[config.mk]
export PLATFORM = ihp-sg13g2
export DESIGN_NAME = div_eu
export DESIGN_NICKNAME = d
export VERILOG_FILES = /design/src/rtl/div_eu.sv
export SDC_FILE = /design/constraint.sdc
export NUM_CORES = 1
export LEC_CHECK = 0
export ABC_AREA = 1
export BUFFER_PORTS_ARGS = -buffer_cell sg13g2_buf_2
export CAP_MARGIN = 20
export CORE_MARGIN = 24
export CORE_UTILIZATION = 40
export DETAILED_ROUTE_END_ITERATION = 8
export GPL_ROUTABILITY_DRIVEN = 0
export SYNTH_ARGS = -nofsm -noshare
export SYNTH_HDL_FRONTEND = slang
export SYNTH_SLANG_ARGS = --single-unit
export TNS_END_PERCENT = 20
[constraint.sdc]
create_clock -name clk_i -period 5.55 [get_ports clk_i]
set_input_delay 1.3875 -clock clk_i [delete_from_list [all_inputs] [get_ports clk_i]]
set_output_delay 1.3875 -clock clk_i [all_outputs]
set_load 0.01 [all_outputs]
[src/rtl/div_eu.sv]
// rtl/div_eu.sv - iterative radix-2 DIV/DIVU/REM/REMU execution unit with RS handshake
// Optional early-out for divisor zero, signed overflow and |rs1| < |rs2|: DIV_EU_FAST_SPECIAL_EN
module div_eu #(
    parameter int XLEN       = 64,
    parameter int RS_DEPTH   = 4,
    parameter int EU_CTL_LEN = 2,
    parameter int EXCEPT_LEN = 2
) (
    input  logic                        clk_i,
    input  logic                        rst_n_i,
    input  logic                        flush_i,
    input  logic                        valid_i,
    output logic                        ready_o,
    input  logic [EU_CTL_LEN-1:0]       ctl_i,
    input  logic [$clog2(RS_DEPTH)-1:0] entry_idx_i,
    input  logic [XLEN-1:0]             rs1_i,
    input  logic [XLEN-1:0]             rs2_i,
    output logic                        valid_o,
    input  logic                        ready_i,
    output logic [$clog2(RS_DEPTH)-1:0] entry_idx_o,
    output logic [XLEN-1:0]             result_o,
    output logic                        except_raised_o,
    output logic [EXCEPT_LEN-1:0]       except_code_o
);

    localparam int IDXW = $clog2(RS_DEPTH);
    localparam int CNTW = $clog2(XLEN);

`ifdef DIV_EU_FAST_SPECIAL_EN
    localparam bit FAST_EN = 1'b1;
`else
    localparam bit FAST_EN = 1'b0;
`endif

    typedef enum logic [1:0] {
        S_IDLE,
        S_BUSY,
        S_DONE
    } state_t;

    state_t            r_state;
    logic              r_ready;
    logic              r_valid;
    logic [XLEN-1:0]   r_result;
    logic [IDXW-1:0]   r_tag;
    logic              r_is_rem;
    logic              r_neg_q;
    logic              r_neg_r;
    logic [XLEN-1:0]   r_div;
    logic [XLEN-1:0]   r_rem;
    logic [XLEN-1:0]   r_quot;
    logic [CNTW-1:0]   r_cnt;

    logic              w_signed;
    logic              w_is_rem;
    logic              w_s1;
    logic              w_s2;
    logic [XLEN-1:0]   w_abs1;
    logic [XLEN-1:0]   w_abs2;
    logic              w_div0;
    logic              w_ovf;
    logic              w_small;
    logic              w_fast;
    logic [XLEN-1:0]   w_fast_res;
    logic [XLEN:0]     w_rem_sh;
    logic [XLEN:0]     w_trial;
    logic              w_no_borrow;
    logic [XLEN-1:0]   w_rem_nx;
    logic [XLEN-1:0]   w_quot_nx;
    logic [XLEN-1:0]   w_q_fin;
    logic [XLEN-1:0]   w_r_fin;

    // ctl_i[0] selects unsigned, ctl_i[1] selects remainder
    assign w_signed = ~ctl_i[0];
    assign w_is_rem = ctl_i[1];
    assign w_s1     = w_signed & rs1_i[XLEN-1];
    assign w_s2     = w_signed & rs2_i[XLEN-1];
    assign w_abs1   = w_s1 ? -rs1_i : rs1_i;
    assign w_abs2   = w_s2 ? -rs2_i : rs2_i;
    assign w_div0   = (rs2_i == '0);
    assign w_ovf    = w_signed && (rs1_i == {1'b1, {(XLEN-1){1'b0}}}) && (rs2_i == '1);
    assign w_small  = (w_abs1 < w_abs2);
    assign w_fast   = w_div0 | w_ovf | w_small;

    always_comb begin
        w_fast_res = '0;
        if (w_div0) begin
            w_fast_res = w_is_rem ? rs1_i : '1;
        end else if (w_ovf) begin
            w_fast_res = w_is_rem ? '0 : rs1_i;
        end else begin
            w_fast_res = w_is_rem ? rs1_i : '0;
        end
    end

    // Restoring step: the remainder stays below the divisor, so one guard bit suffices
    assign w_rem_sh    = {r_rem, r_quot[XLEN-1]};
    assign w_trial     = w_rem_sh - {1'b0, r_div};
    assign w_no_borrow = ~w_trial[XLEN];
    assign w_rem_nx    = w_no_borrow ? w_trial[XLEN-1:0] : w_rem_sh[XLEN-1:0];
    assign w_quot_nx   = {r_quot[XLEN-2:0], w_no_borrow};
    assign w_q_fin     = r_neg_q ? -w_quot_nx : w_quot_nx;
    assign w_r_fin     = r_neg_r ? -w_rem_nx : w_rem_nx;

    always_ff @(posedge clk_i or negedge rst_n_i) begin
        if (!rst_n_i) begin
            r_state  <= S_IDLE;
            r_ready  <= 1'b1;
            r_valid  <= 1'b0;
            r_result <= '0;
            r_tag    <= '0;
            r_is_rem <= 1'b0;
            r_neg_q  <= 1'b0;
            r_neg_r  <= 1'b0;
            r_div    <= '0;
            r_rem    <= '0;
            r_quot   <= '0;
            r_cnt    <= '0;
        end else if (flush_i) begin
            r_state <= S_IDLE;
            r_valid <= 1'b0;
            r_ready <= 1'b1;
        end else begin
            case (r_state)
                S_IDLE: begin
                    if (valid_i) begin
                        r_tag    <= entry_idx_i;
                        r_is_rem <= w_is_rem;
                        // A zero divisor must yield all ones regardless of operand signs
                        r_neg_q  <= (w_s1 ^ w_s2) & ~w_div0;
                        r_neg_r  <= w_s1;
                        r_div    <= w_abs2;
                        r_quot   <= w_abs1;
                        r_rem    <= '0;
                        r_cnt    <= CNTW'(XLEN - 1);
                        r_ready  <= 1'b0;
                        if (FAST_EN && w_fast) begin
                            r_result <= w_fast_res;
                            r_valid  <= 1'b1;
                            r_state  <= S_DONE;
                        end else begin
                            r_state  <= S_BUSY;
                        end
                    end
                end
                S_BUSY: begin
                    r_rem  <= w_rem_nx;
                    r_quot <= w_quot_nx;
                    r_cnt  <= r_cnt - CNTW'(1);
                    if (r_cnt == '0) begin
                        r_result <= r_is_rem ? w_r_fin : w_q_fin;
                        r_valid  <= 1'b1;
                        r_state  <= S_DONE;
                    end
                end
                S_DONE: begin
                    if (ready_i) begin
                        r_valid <= 1'b0;
                        r_ready <= 1'b1;
                        r_state <= S_IDLE;
                    end
                end
                default: begin
                    r_state <= S_IDLE;
                    r_valid <= 1'b0;
                    r_ready <= 1'b1;
                end
            endcase
        end
    end

    assign ready_o         = r_ready;
    assign valid_o         = r_valid;
    assign result_o        = r_result;
    assign entry_idx_o     = r_tag;
    assign except_raised_o = 1'b0;
    assign except_code_o   = '0;

endmodule

# ---- Yosys cells after proc, flatten, opt, wreduce, memory -nomap -nowiden
# Cells that the tools add are included.
dict set report op_classes {
  add_sub_neg 6
  mux 25
  reduce_logical 10
  n_bitwise 8
  eq_ne 8
}
# op n
set ops {}
lappend ops {{$mux W64} 8}
lappend ops {{$neg A64 Y64} 4}
lappend ops {{$pmux W64 S2} 2}
lappend ops {{$sub A65 B64 Y65} 1}
lappend ops {{$logic_not A64 Y1} 1}
lappend ops {{$reduce_and A3 Y1} 6}
lappend ops {{$pmux W6 S2} 1}
lappend ops {{$ne A3 B3 Y1 const B} 3}
lappend ops {{$mux W2} 4}
lappend ops {{$logic_not A6 Y1} 1}
lappend ops {{$mux W1} 6}
lappend ops {{$mux W6} 1}
lappend ops {{$ne A2 B2 Y1 const B} 3}
lappend ops {{$pmux W1 S3} 2}
lappend ops {{$pmux W2 S3} 1}
lappend ops {{$sub A6 B1 Y6 const B} 1}
lappend ops {{$not A1 Y1} 4}
lappend ops {{$and A1 B1 Y1} 3}
lappend ops {{$eq A2 B1 Y1 const B} 1}
lappend ops {{$eq A2 B2 Y1 const B} 1}
lappend ops {{$logic_not A2 Y1} 1}
lappend ops {{$reduce_bool A2 Y1} 1}
lappend ops {{$xor A1 B1 Y1} 1}
dict set report word_totals {
  output_inout_bits 71
  input_bits 137
  register_bits 271
  word_cells 69
}

# ---- Logic depth before layout (Yosys ltp)
# Gate-level depths: netlist of run 1.
dict set report depth {
  ltp_word 5
  mapped_depth 58
  ltp_nobuf 56
}

# ---- Least setup slack after synthesis of run 1
# OpenSTA, ideal clock, no wires.
dict set report synth_path {
  kind {input to register}
  start {input rs2_i[2]}
  end {register r_neg_q}
  cell_stages 47
  arrival_ns 5.021
  t_required_ns 5.424
  setup_ns 0.126
  path_slack_ns 0.403
  path_buffers 0
  path_cell_list {inv_4 > nand3_1 > nand2b_2 > nor2_2 > nand2b_2 > nor2_2 > nand3b_1 > nor2_2 > nand2b_2 > nor2_2 > nand3b_1 > nor2_2 > nand2b_2 > nor2_2 > nand2b_2 > nor3_2 > nand2b_2 > nor2_2 > (+11 left out) > nand2_2 > nor2b_2 > nor2b_2 > inv_2 > nor3_2 > nand3b_1 > nor3_2 > nand2b_2 > nor3_2 > inv_4 > nor4_2 > nand2b_2 > nor2_2 > nand2_2 > nor4_2 > a21oi_1 > nand2_2 > o21ai_1}
}
# element line
set synth_lines {}
lappend synth_lines {{start, declared} 17} ;# input logic [XLEN-1:0] rs2_i,
lappend synth_lines {{end signal, assigned} 130} ;# r_neg_q <= (w_s1 ^ w_s2) & ~w_div0;
lappend synth_lines {{end, declared} 47} ;# logic r_neg_q;

==> results.txt, run 1 <==
- Run status: completed
* DRC violation count after routing: 0
- Of the total power, registers draw 0.355.
- Counting along the longest clock path gives a buffer depth of 3.
- The first routing iteration left around 1000 violations.
* Top fanout value on the critical path: 3
* Ratio of final minimum period to clock period: 0.964
* Global-route wire length before repair: ~140 mm
- Setup repair after global routing could not meet its margin everywhere.
- Combined area of the multi-input logic cells: about 21000 um^2
- Number of buffer cells added on primary ports: a little over 200
* Internal: between 5 and 6 mW
- Layout-stage area growth over the synthesis result: 12.5%
- The synthesized netlist contains 38 unique library cells.
* Required time worst endpoint: 5710 ps
- The wire-length estimate of the detail-placed layout is approximately 80 mm.
* Average routed wire per standard cell: roughly 27 um
- The detail route stage leaves a number of antenna-violating nets equal to 0.
* Proportion of power drawn by the clock network: 0.211
- CTS hold repair buffers: 0
* Worst-skew pair later-pin latency: ~280 ps
* Slew of the pin with the lowest slew margin: just over 500 ps
- Post-synthesis instance total: between 3000 and 4000
- Summing all placed instances gives a cell area of 40800 um^2.
- Layout Skew: between 8 and 9 ps
* Total standard cell area after synthesis: slightly below 40000 um^2
* Maximum vdd drop: 7.45 mV
* CP endpoint kind: register
- For this run, the number of standard cells in the final layout without fillers is roughly 3600.
- CTS H-tree lvls: 3
- Vias: approximately 21000
- In the final layout, flip-flops and latches occupy ~13000 um^2.
- Final Max Tran Viols: 0
- Power spent charging and discharging nets: between 3 and 4 mW
- Proportion of total power due to net switching: 0.377
- Most used cell, CP: nor2_2
* Post-route minimum period: between 5000 and 6000 ps
* Final cell utilization of the core: 0.457
* Final hold viol count: 0
* Arrival time of the worst setup path: around 5500 ps
* Clk slew on worst S/H paths: roughly 30 ps
- The min-delay analysis places its worst path in the category reg2reg.
- Of the total power, combinational logic draws 0.433.
* Average instance area after synthesis: around 12 um^2
* Aggregate global routing overflow: 0
* YS warnings: 1
- Initial DRT Pass Iterations: 5
* Count of state elements after synthesis: between 200 and 300
- Number of nets in the layout: about 3700
* Vias in the first global route: around 21000
* Clock tree from TritonCTS: built
* Top Ports: ~210
* F_max: 0.187 GHz
- Cell chosen for the clock root: buf_16
- Slew HR: 0.794
- Count of final setup violators: 0
* Initial Utilization: 0.406
- CP Launch Type: input pin
- The share of the Yosys chip area taken by registers is 0.344.
* Row count: 81
* Static Leakage: about 3400 nW
* Core ar.: ~95000 um^2
* Number of placed cells counting well taps: ~3500
- Tapcell Cnt: 0
* Via-per-instance ratio: between 5 and 6
- Maximum number of pins on one net before global-route repair: 9
- Area of the die: ~130000 um^2
- The repair_antennas step left the layout with diodes totalling 0.
* Ratio of cells with drive above 1 in the final layout: 0.111
* Design Area, Final: between 40000 and 50000 um^2
- The number of max-fanout violations in the final report is 0.
- Final routed wirelength across all metal layers: approximately 96 mm
- On the worst path, the slowest cell contributes a delay of roughly 160 ps.
- Total clock sinks: 271
- Library cell contributing the largest single delay on the critical path: nand3b_1
* Filler cell count in the final layout: slightly above 6000
- The worst setup path is of the in2reg kind.
- Max-cap violations in this run came to 0.
* Power per Cell Area: between 200 and 250 nW/um^2
- Die Height: ~360 um
* Number of clock buffers inserted by TritonCTS: 43
- The initial antenna violation count was 0.
- Total Routing Usage GR: 0.0944
- The floorplan step set the die width to roughly 360 um.
[logic make-up (layout without fill, tap and decap cells)]
| family | count (synthesis) | count (layout) | share of synthesized area |
|---|---|---|---|
| buf+inv | 637 | 997 | 0.106 |
| compound gates | 824 | 824 | 0.199 |
| xor+xnor | 162 | 162 | 0.0609 |
| other cells | 1 | 3 | 0.000188 |
| simple gates | 1336 | 1336 | 0.287 |
| flops | 271 | 271 | 0.344 |
| mux | 6 | 6 | 0.00282 |
[per-stage QoR]
stage / setup WS, ps / total power, mW / setup TNS (ps) / hold WS (ps)
2_1_floorplan: 403 / 6.17 / 0 / 261
3_3_place_gp: -116 / 7.04 / -193 / 272
3_5_place_dp: -180 / 7.09 / -358 / 280
4_1_cts: 140 / 9.04 / 0 / 288
5_1_grt: -223 / 9.75 / -909 / 299
6_report: 199 / 9.19 / 0 / 286
[cell usage in the layout (no fill, tap or decap), types with 15 or more instances in the layout]
master    count
a21o_1       27
a21oi_1     341
a22oi_1      43
and2_1       18
buf_1       301
buf_16       50
buf_2       212
dfrbpq_1    270
inv_1       419
nand2_1     485
nand2_2      48
nand2b_1     43
nand2b_2     22
nand3_1     156
nand3b_1     23
nand4_1      16
nor2_1      374
nor2_2       27
nor2b_1      29
nor3_1       48
nor4_1       15
o21ai_1     406
xnor2_1     124
xor2_1       38
[synthesized netlist by cell type]
master,number,share of area
nor4_1,16,0.0045
or2_1,2,0.00047
dfrbpq_1,271,0.34
nand4_1,16,0.0045
xor2_1,38,0.014
inv_1,418,0.059
a221oi_1,6,0.0023
nand3b_1,23,0.0076
nand2_1,487,0.092
nor2_2,23,0.0065
inv_2,6,0.0011
a21o_1,27,0.0089
a21oi_2,1,0.00038
tielo,1,0.00019
mux2_1,6,0.0028
inv_4,5,0.0014
xnor2_1,124,0.047
nor3_1,50,0.012
or3_1,1,0.00033
a22oi_1,43,0.012
a21oi_1,341,0.080
and2_1,18,0.0042
nor3_2,12,0.0051
buf_16,1,0.0012
nor4_2,3,0.0017
buf_8,6,0.0037
nand2_2,46,0.013
nand3_1,156,0.037
nand2b_1,43,0.010
buf_2,17,0.0040
buf_4,6,0.0023
nor2b_1,32,0.0075
o21ai_1,406,0.095
nor2b_2,4,0.0013
nor2_1,378,0.071
and3_1,4,0.0013
nand2b_2,22,0.0083
buf_1,178,0.033
[metal layers]
metal,share of wire,routed length (um),global-route usage
Metal4,0.025,2430,0.000492
Metal3,0.49,46600,0.170
Metal2,0.49,47000,0.210
Metal5,0.0011,102,0.000319
[area by class of cell]
class | instances | share of cell area
multi-input combinational | 2328 | 0.490
sequential | 271 | 0.306
timing repair buffer | 518 | 0.0974
inverter | 429 | 0.0548
clock buffer | 49 | 0.0512
tie | 3 | 0.000501
clock inverter | 1 | 0.000125
[power by group through the flow]
stage	sequential [mW]	clock [mW]	combinational (mW)
after floorplan	3.20	0	2.97
after global placement	3.28	0	3.76
after detailed placement	3.28	0	3.80
after CTS	3.27	1.94	3.83
after global routing	3.30	2.02	4.43
final	3.27	1.94	3.98
[worst max-delay path: cells and delay by family]
| family | cells | cell delay (ps) |
|---|---|---|
| buffers and inverters | 6 | 340 |
| AOI/OAI and AO/OA | 2 | 120 |
| and+or+nand+nor | 41 | 3640 |
[worst paths after layout]
| path | slack (ps) | cells after the start | endpoint | start |
|---|---|---|---|---|
| max reg2reg | 490 | 50 | result_o[31]$_DFFE_PN0P_ | r_div[0]$_DFFE_PN0P_ |
| min reg2reg | 290 | 2 | r_rem[10]$_DFFE_PN0P_ | r_rem[10]$_DFFE_PN0P_ |
| min in group asynchronous | 1400 | 1 | r_rem[41]$_DFFE_PN0P_ | rst_n_i |
| min | 290 | 2 | r_rem[10]$_DFFE_PN0P_ | r_rem[10]$_DFFE_PN0P_ |
| max in group asynchronous | 2980 | 6 | r_rem[12]$_DFFE_PN0P_ | rst_n_i |
| max | 200 | 49 | r_neg_q$_DFFE_PN0P_ | rs2_i[2] |
[flip-flops by register name, summed over array words and instances (netlist names)]
| name | flops |
|---|---|
| r_div | 64 |
| r_quot | 64 |
| r_rem | 64 |
| result_o | 64 |
| r_cnt | 6 |
| entry_idx_o | 2 |
| r_state | 2 |
| r_is_rem | 1 |
| r_neg_q | 1 |
| r_neg_r | 1 |
| ready_o | 1 |
| valid_o | 1 |
[timing repair]
item | in CTS | in global routing
resized for setup | 0 | 29
endpoints found under the setup margin | 0 | 31
setup buffers | 0 | 32
endpoints found under the hold margin | 0 | 0
No activity file was read; power rests on OpenSTA's default activity.
==> inputs of run 2 (changes only) <==
Settings changed: CORE_MARGIN 24 to unset.
==> run 2 against run 1 <==
Count of clock-buffer cells in the layout stayed put. Total power is 1.2% lower. Largest cell class unchanged. Largest power group unchanged. Critical path depth is 1 lower. Flip-flop and latch count stayed put. Sequential share of layout area is 0.098 points higher.
==> results.txt, run 2 (same netlist as run 1, synthesis figures left out) <==
* Area of the die: approximately 120000 um^2
- The share of total power dissipated in the clock network is 0.213.
* Setup slack after placement: -135 ps
- The first routing iteration left about 1100 violations.
- During tapcell insertion the tool placed 0 well taps.
* Initial Utilization: 0.407
* Slew of the pin with the lowest slew margin: between 500 and 600 ps
* Post-route minimum period: 5350 ps
- In this run the worst hold path is classified as reg2reg.
- Total clock sinks: between 200 and 300
- Most common cell after layout, fill and taps aside: nand2_1
* Power spent charging and discharging nets: around 3.4 mW
- Setup Crit Path Kind: in2reg
- Library cell contributing the largest single delay on the critical path: nand3b_1
* Slew HR: 0.778
- CP endpoint kind: register
- The share of total power dissipated in sequential elements is 0.360.
- Required time worst endpoint: between 5000 and 6000 ps
- Initial DRT Pass Iterations: 5
* Row count: 81
- Count of final setup violators: 0
- Final Max Tran Viols: 0
- Number of antenna violations at the first check in global routing: 0
- Ratio of cells with drive above 1 in the final layout: 0.112
* Final routed wirelength across all metal layers: 94.8 mm
- For this run the aggregate overflow at the end of global routing stands at 0.
- Number of clock buffers inserted by TritonCTS: 43
- At the end of the flow, the number of nets in the layout was 3724.
- The worst setup path is launched from an input pin.
- Using the TritonRoute via totals, the vias-per-cell ratio works out to 6.02.
- Post-DP HPWL: 78.8 mm
- Average routed wire per standard cell: approximately 26 um
- 208 I/O pins were placed.
* Slowest stage delay, CP: approximately 170 ps
- Along the worst path, the maximum fanout reaches 3.
- Number of max-cap violations: 0
* Run status: completed
* Layout Skew: between 9 and 10 ps
- Detailed routing placed a total of approximately 42 mm of wire on Metal3.
* RSZ-0062 raised after global routing: yes
* Clock tree from TritonCTS: built
* Hold WS: between 200 and 300 ps
* Final hold viol count: 0
- In this run the horizontal extent of the chip is ~350 um.
* Arrival time of the worst setup path: between 5000 and 6000 ps
- By instance count, the cell type seen most on the critical path is nor2_2.
* Final critical-path setup slack: slightly below 200 ps
* Power per Cell Area: roughly 210 nW/um^2
- Metal2 layer wirelength in the final routing: ~50 mm
- Leading cell types in the layout, fill and taps excluded: nand2_1 (485), inv_1 (418), o21ai_1 (406)
- From bottom edge to top edge, the die measures around 350 um.
* Relative contribution of combinational cells to total power: 0.427
- Instance area after placement: 40900 um^2
- The count of cells in the finished layout, fillers not included, comes to 3592.
- Once placement completed, the tool counted placed cells totaling ~3500.
- The number of global-route vias before repair came to 21400.
- No sink is reached through more buffers than the 3 on the longest clock path.
* Worst-skew pair later-pin latency: approximately 280 ps
- Of the total power, the share spent switching nets is 0.373.
* Static Leakage: approximately 3400 nW
- Number of buffer cells added on primary ports: between 200 and 250
- Summing over every cut layer, the via total after detailed routing is between 20000 and 25000.
- Final antenna diode count: 0
* Cell chosen for the clock root: buf_16
* F_max: between 0.15 and 0.2 GHz
* CTS H-tree lvls: 3
- DRC violation count after routing: 0
- Internal: about 5.7 mW
- Post-Route Setup TNS: 0 ps
* Clk slew on worst S/H paths: 20 ps
- The number of max-fanout violations in the final report came to 0.
* Layout-stage area growth over the synthesis result: 12.1%
- Total Routing Usage GR: 0.101
- Detailed-routed wire length on Metal4: about 3.6 mm
* Ratio of final minimum period to clock period: 0.965
- Maximum number of pins on one net before global-route repair: 9
- Filler cell count in the final layout: 6123
- Residual antenna-violating net count after detailed routing: 0
* Global-route wire length before repair: between 100 and 150 mm
- VDD sags by at most 9.81 mV.
- With fillers left out, the area of the finished cells amounts to roughly 43000 um^2.
* Core ar.: ~95000 um^2
run 2: final cells by class:
| class | instances | area, um^2 | area share |
|---|---|---|---|
| Clock buffer | 49 | 2220 | 0.0513 |
| Clock inverter | 1 | 5.44 | 0.000126 |
| Inverter | 429 | 2380 | 0.0549 |
| Multi-Input combinational cell | 2328 | 21300 | 0.491 |
| Sequential cell | 271 | 13300 | 0.307 |
| Tie cell | 3 | 21.8 | 0.000503 |
| Timing Repair Buffer | 511 | 4130 | 0.0954 |
run 2: per-layer routing:
layer,track usage,part of all wire
Metal5,0,0.0013
Metal4,0.0000350,0.038
Metal3,0.166,0.45
Metal2,0.244,0.51
run 2: power by group through the flow:
stage	clock network, mW	registers (mW)	logic (mW)
2_1_floorplan	0	3.20	2.97
3_3_place_gp	0	3.28	3.71
3_5_place_dp	0	3.29	3.74
4_1_cts	1.94	3.27	3.76
5_1_grt	2.01	3.30	4.32
6_report	1.93	3.27	3.88
run 2: path summary, 6_finish.rpt:
| path | from | to | slack, ps | cells past startpoint |
|---|---|---|---|---|
| setup / recovery | rs2_i[0] | r_div[63]$_DFFE_PN0P_ | 200 | 48 |
| hold / removal | r_rem[48]$_DFFE_PN0P_ | r_rem[48]$_DFFE_PN0P_ | 290 | 2 |
| setup reg to reg | r_div[0]$_DFFE_PN0P_ | result_o[63]$_DFFE_PN0P_ | 460 | 56 |
| hold reg to reg | r_rem[48]$_DFFE_PN0P_ | r_rem[48]$_DFFE_PN0P_ | 290 | 2 |
| max in group asynchronous | rst_n_i | r_quot[22]$_DFFE_PN0P_ | 2950 | 6 |
| min in group asynchronous | rst_n_i | r_div[43]$_DFFE_PN0P_ | 1380 | 1 |
run 2: repair_timing:
action                                  in CTS  in global routing
gates resized for setup                      0                 20
hold buffers                                 0                  0
setup buffers                                0                 16
endpoints found under the setup margin       0                 38
run 2: through the flow:
stage	power, mW	util
after floorplan	6.17	-
after global placement	6.99	0.431
after detailed placement	7.03	0.431
after CTS	8.97	0.454
after global routing	9.63	0.456
final	9.08	0.456
run 2: worst max-delay path, delay by kind of cell:
kind / cells / cell delay, ps
simple gates: 40 / 3610
compound gates: 2 / 160
buf+inv: 6 / 320
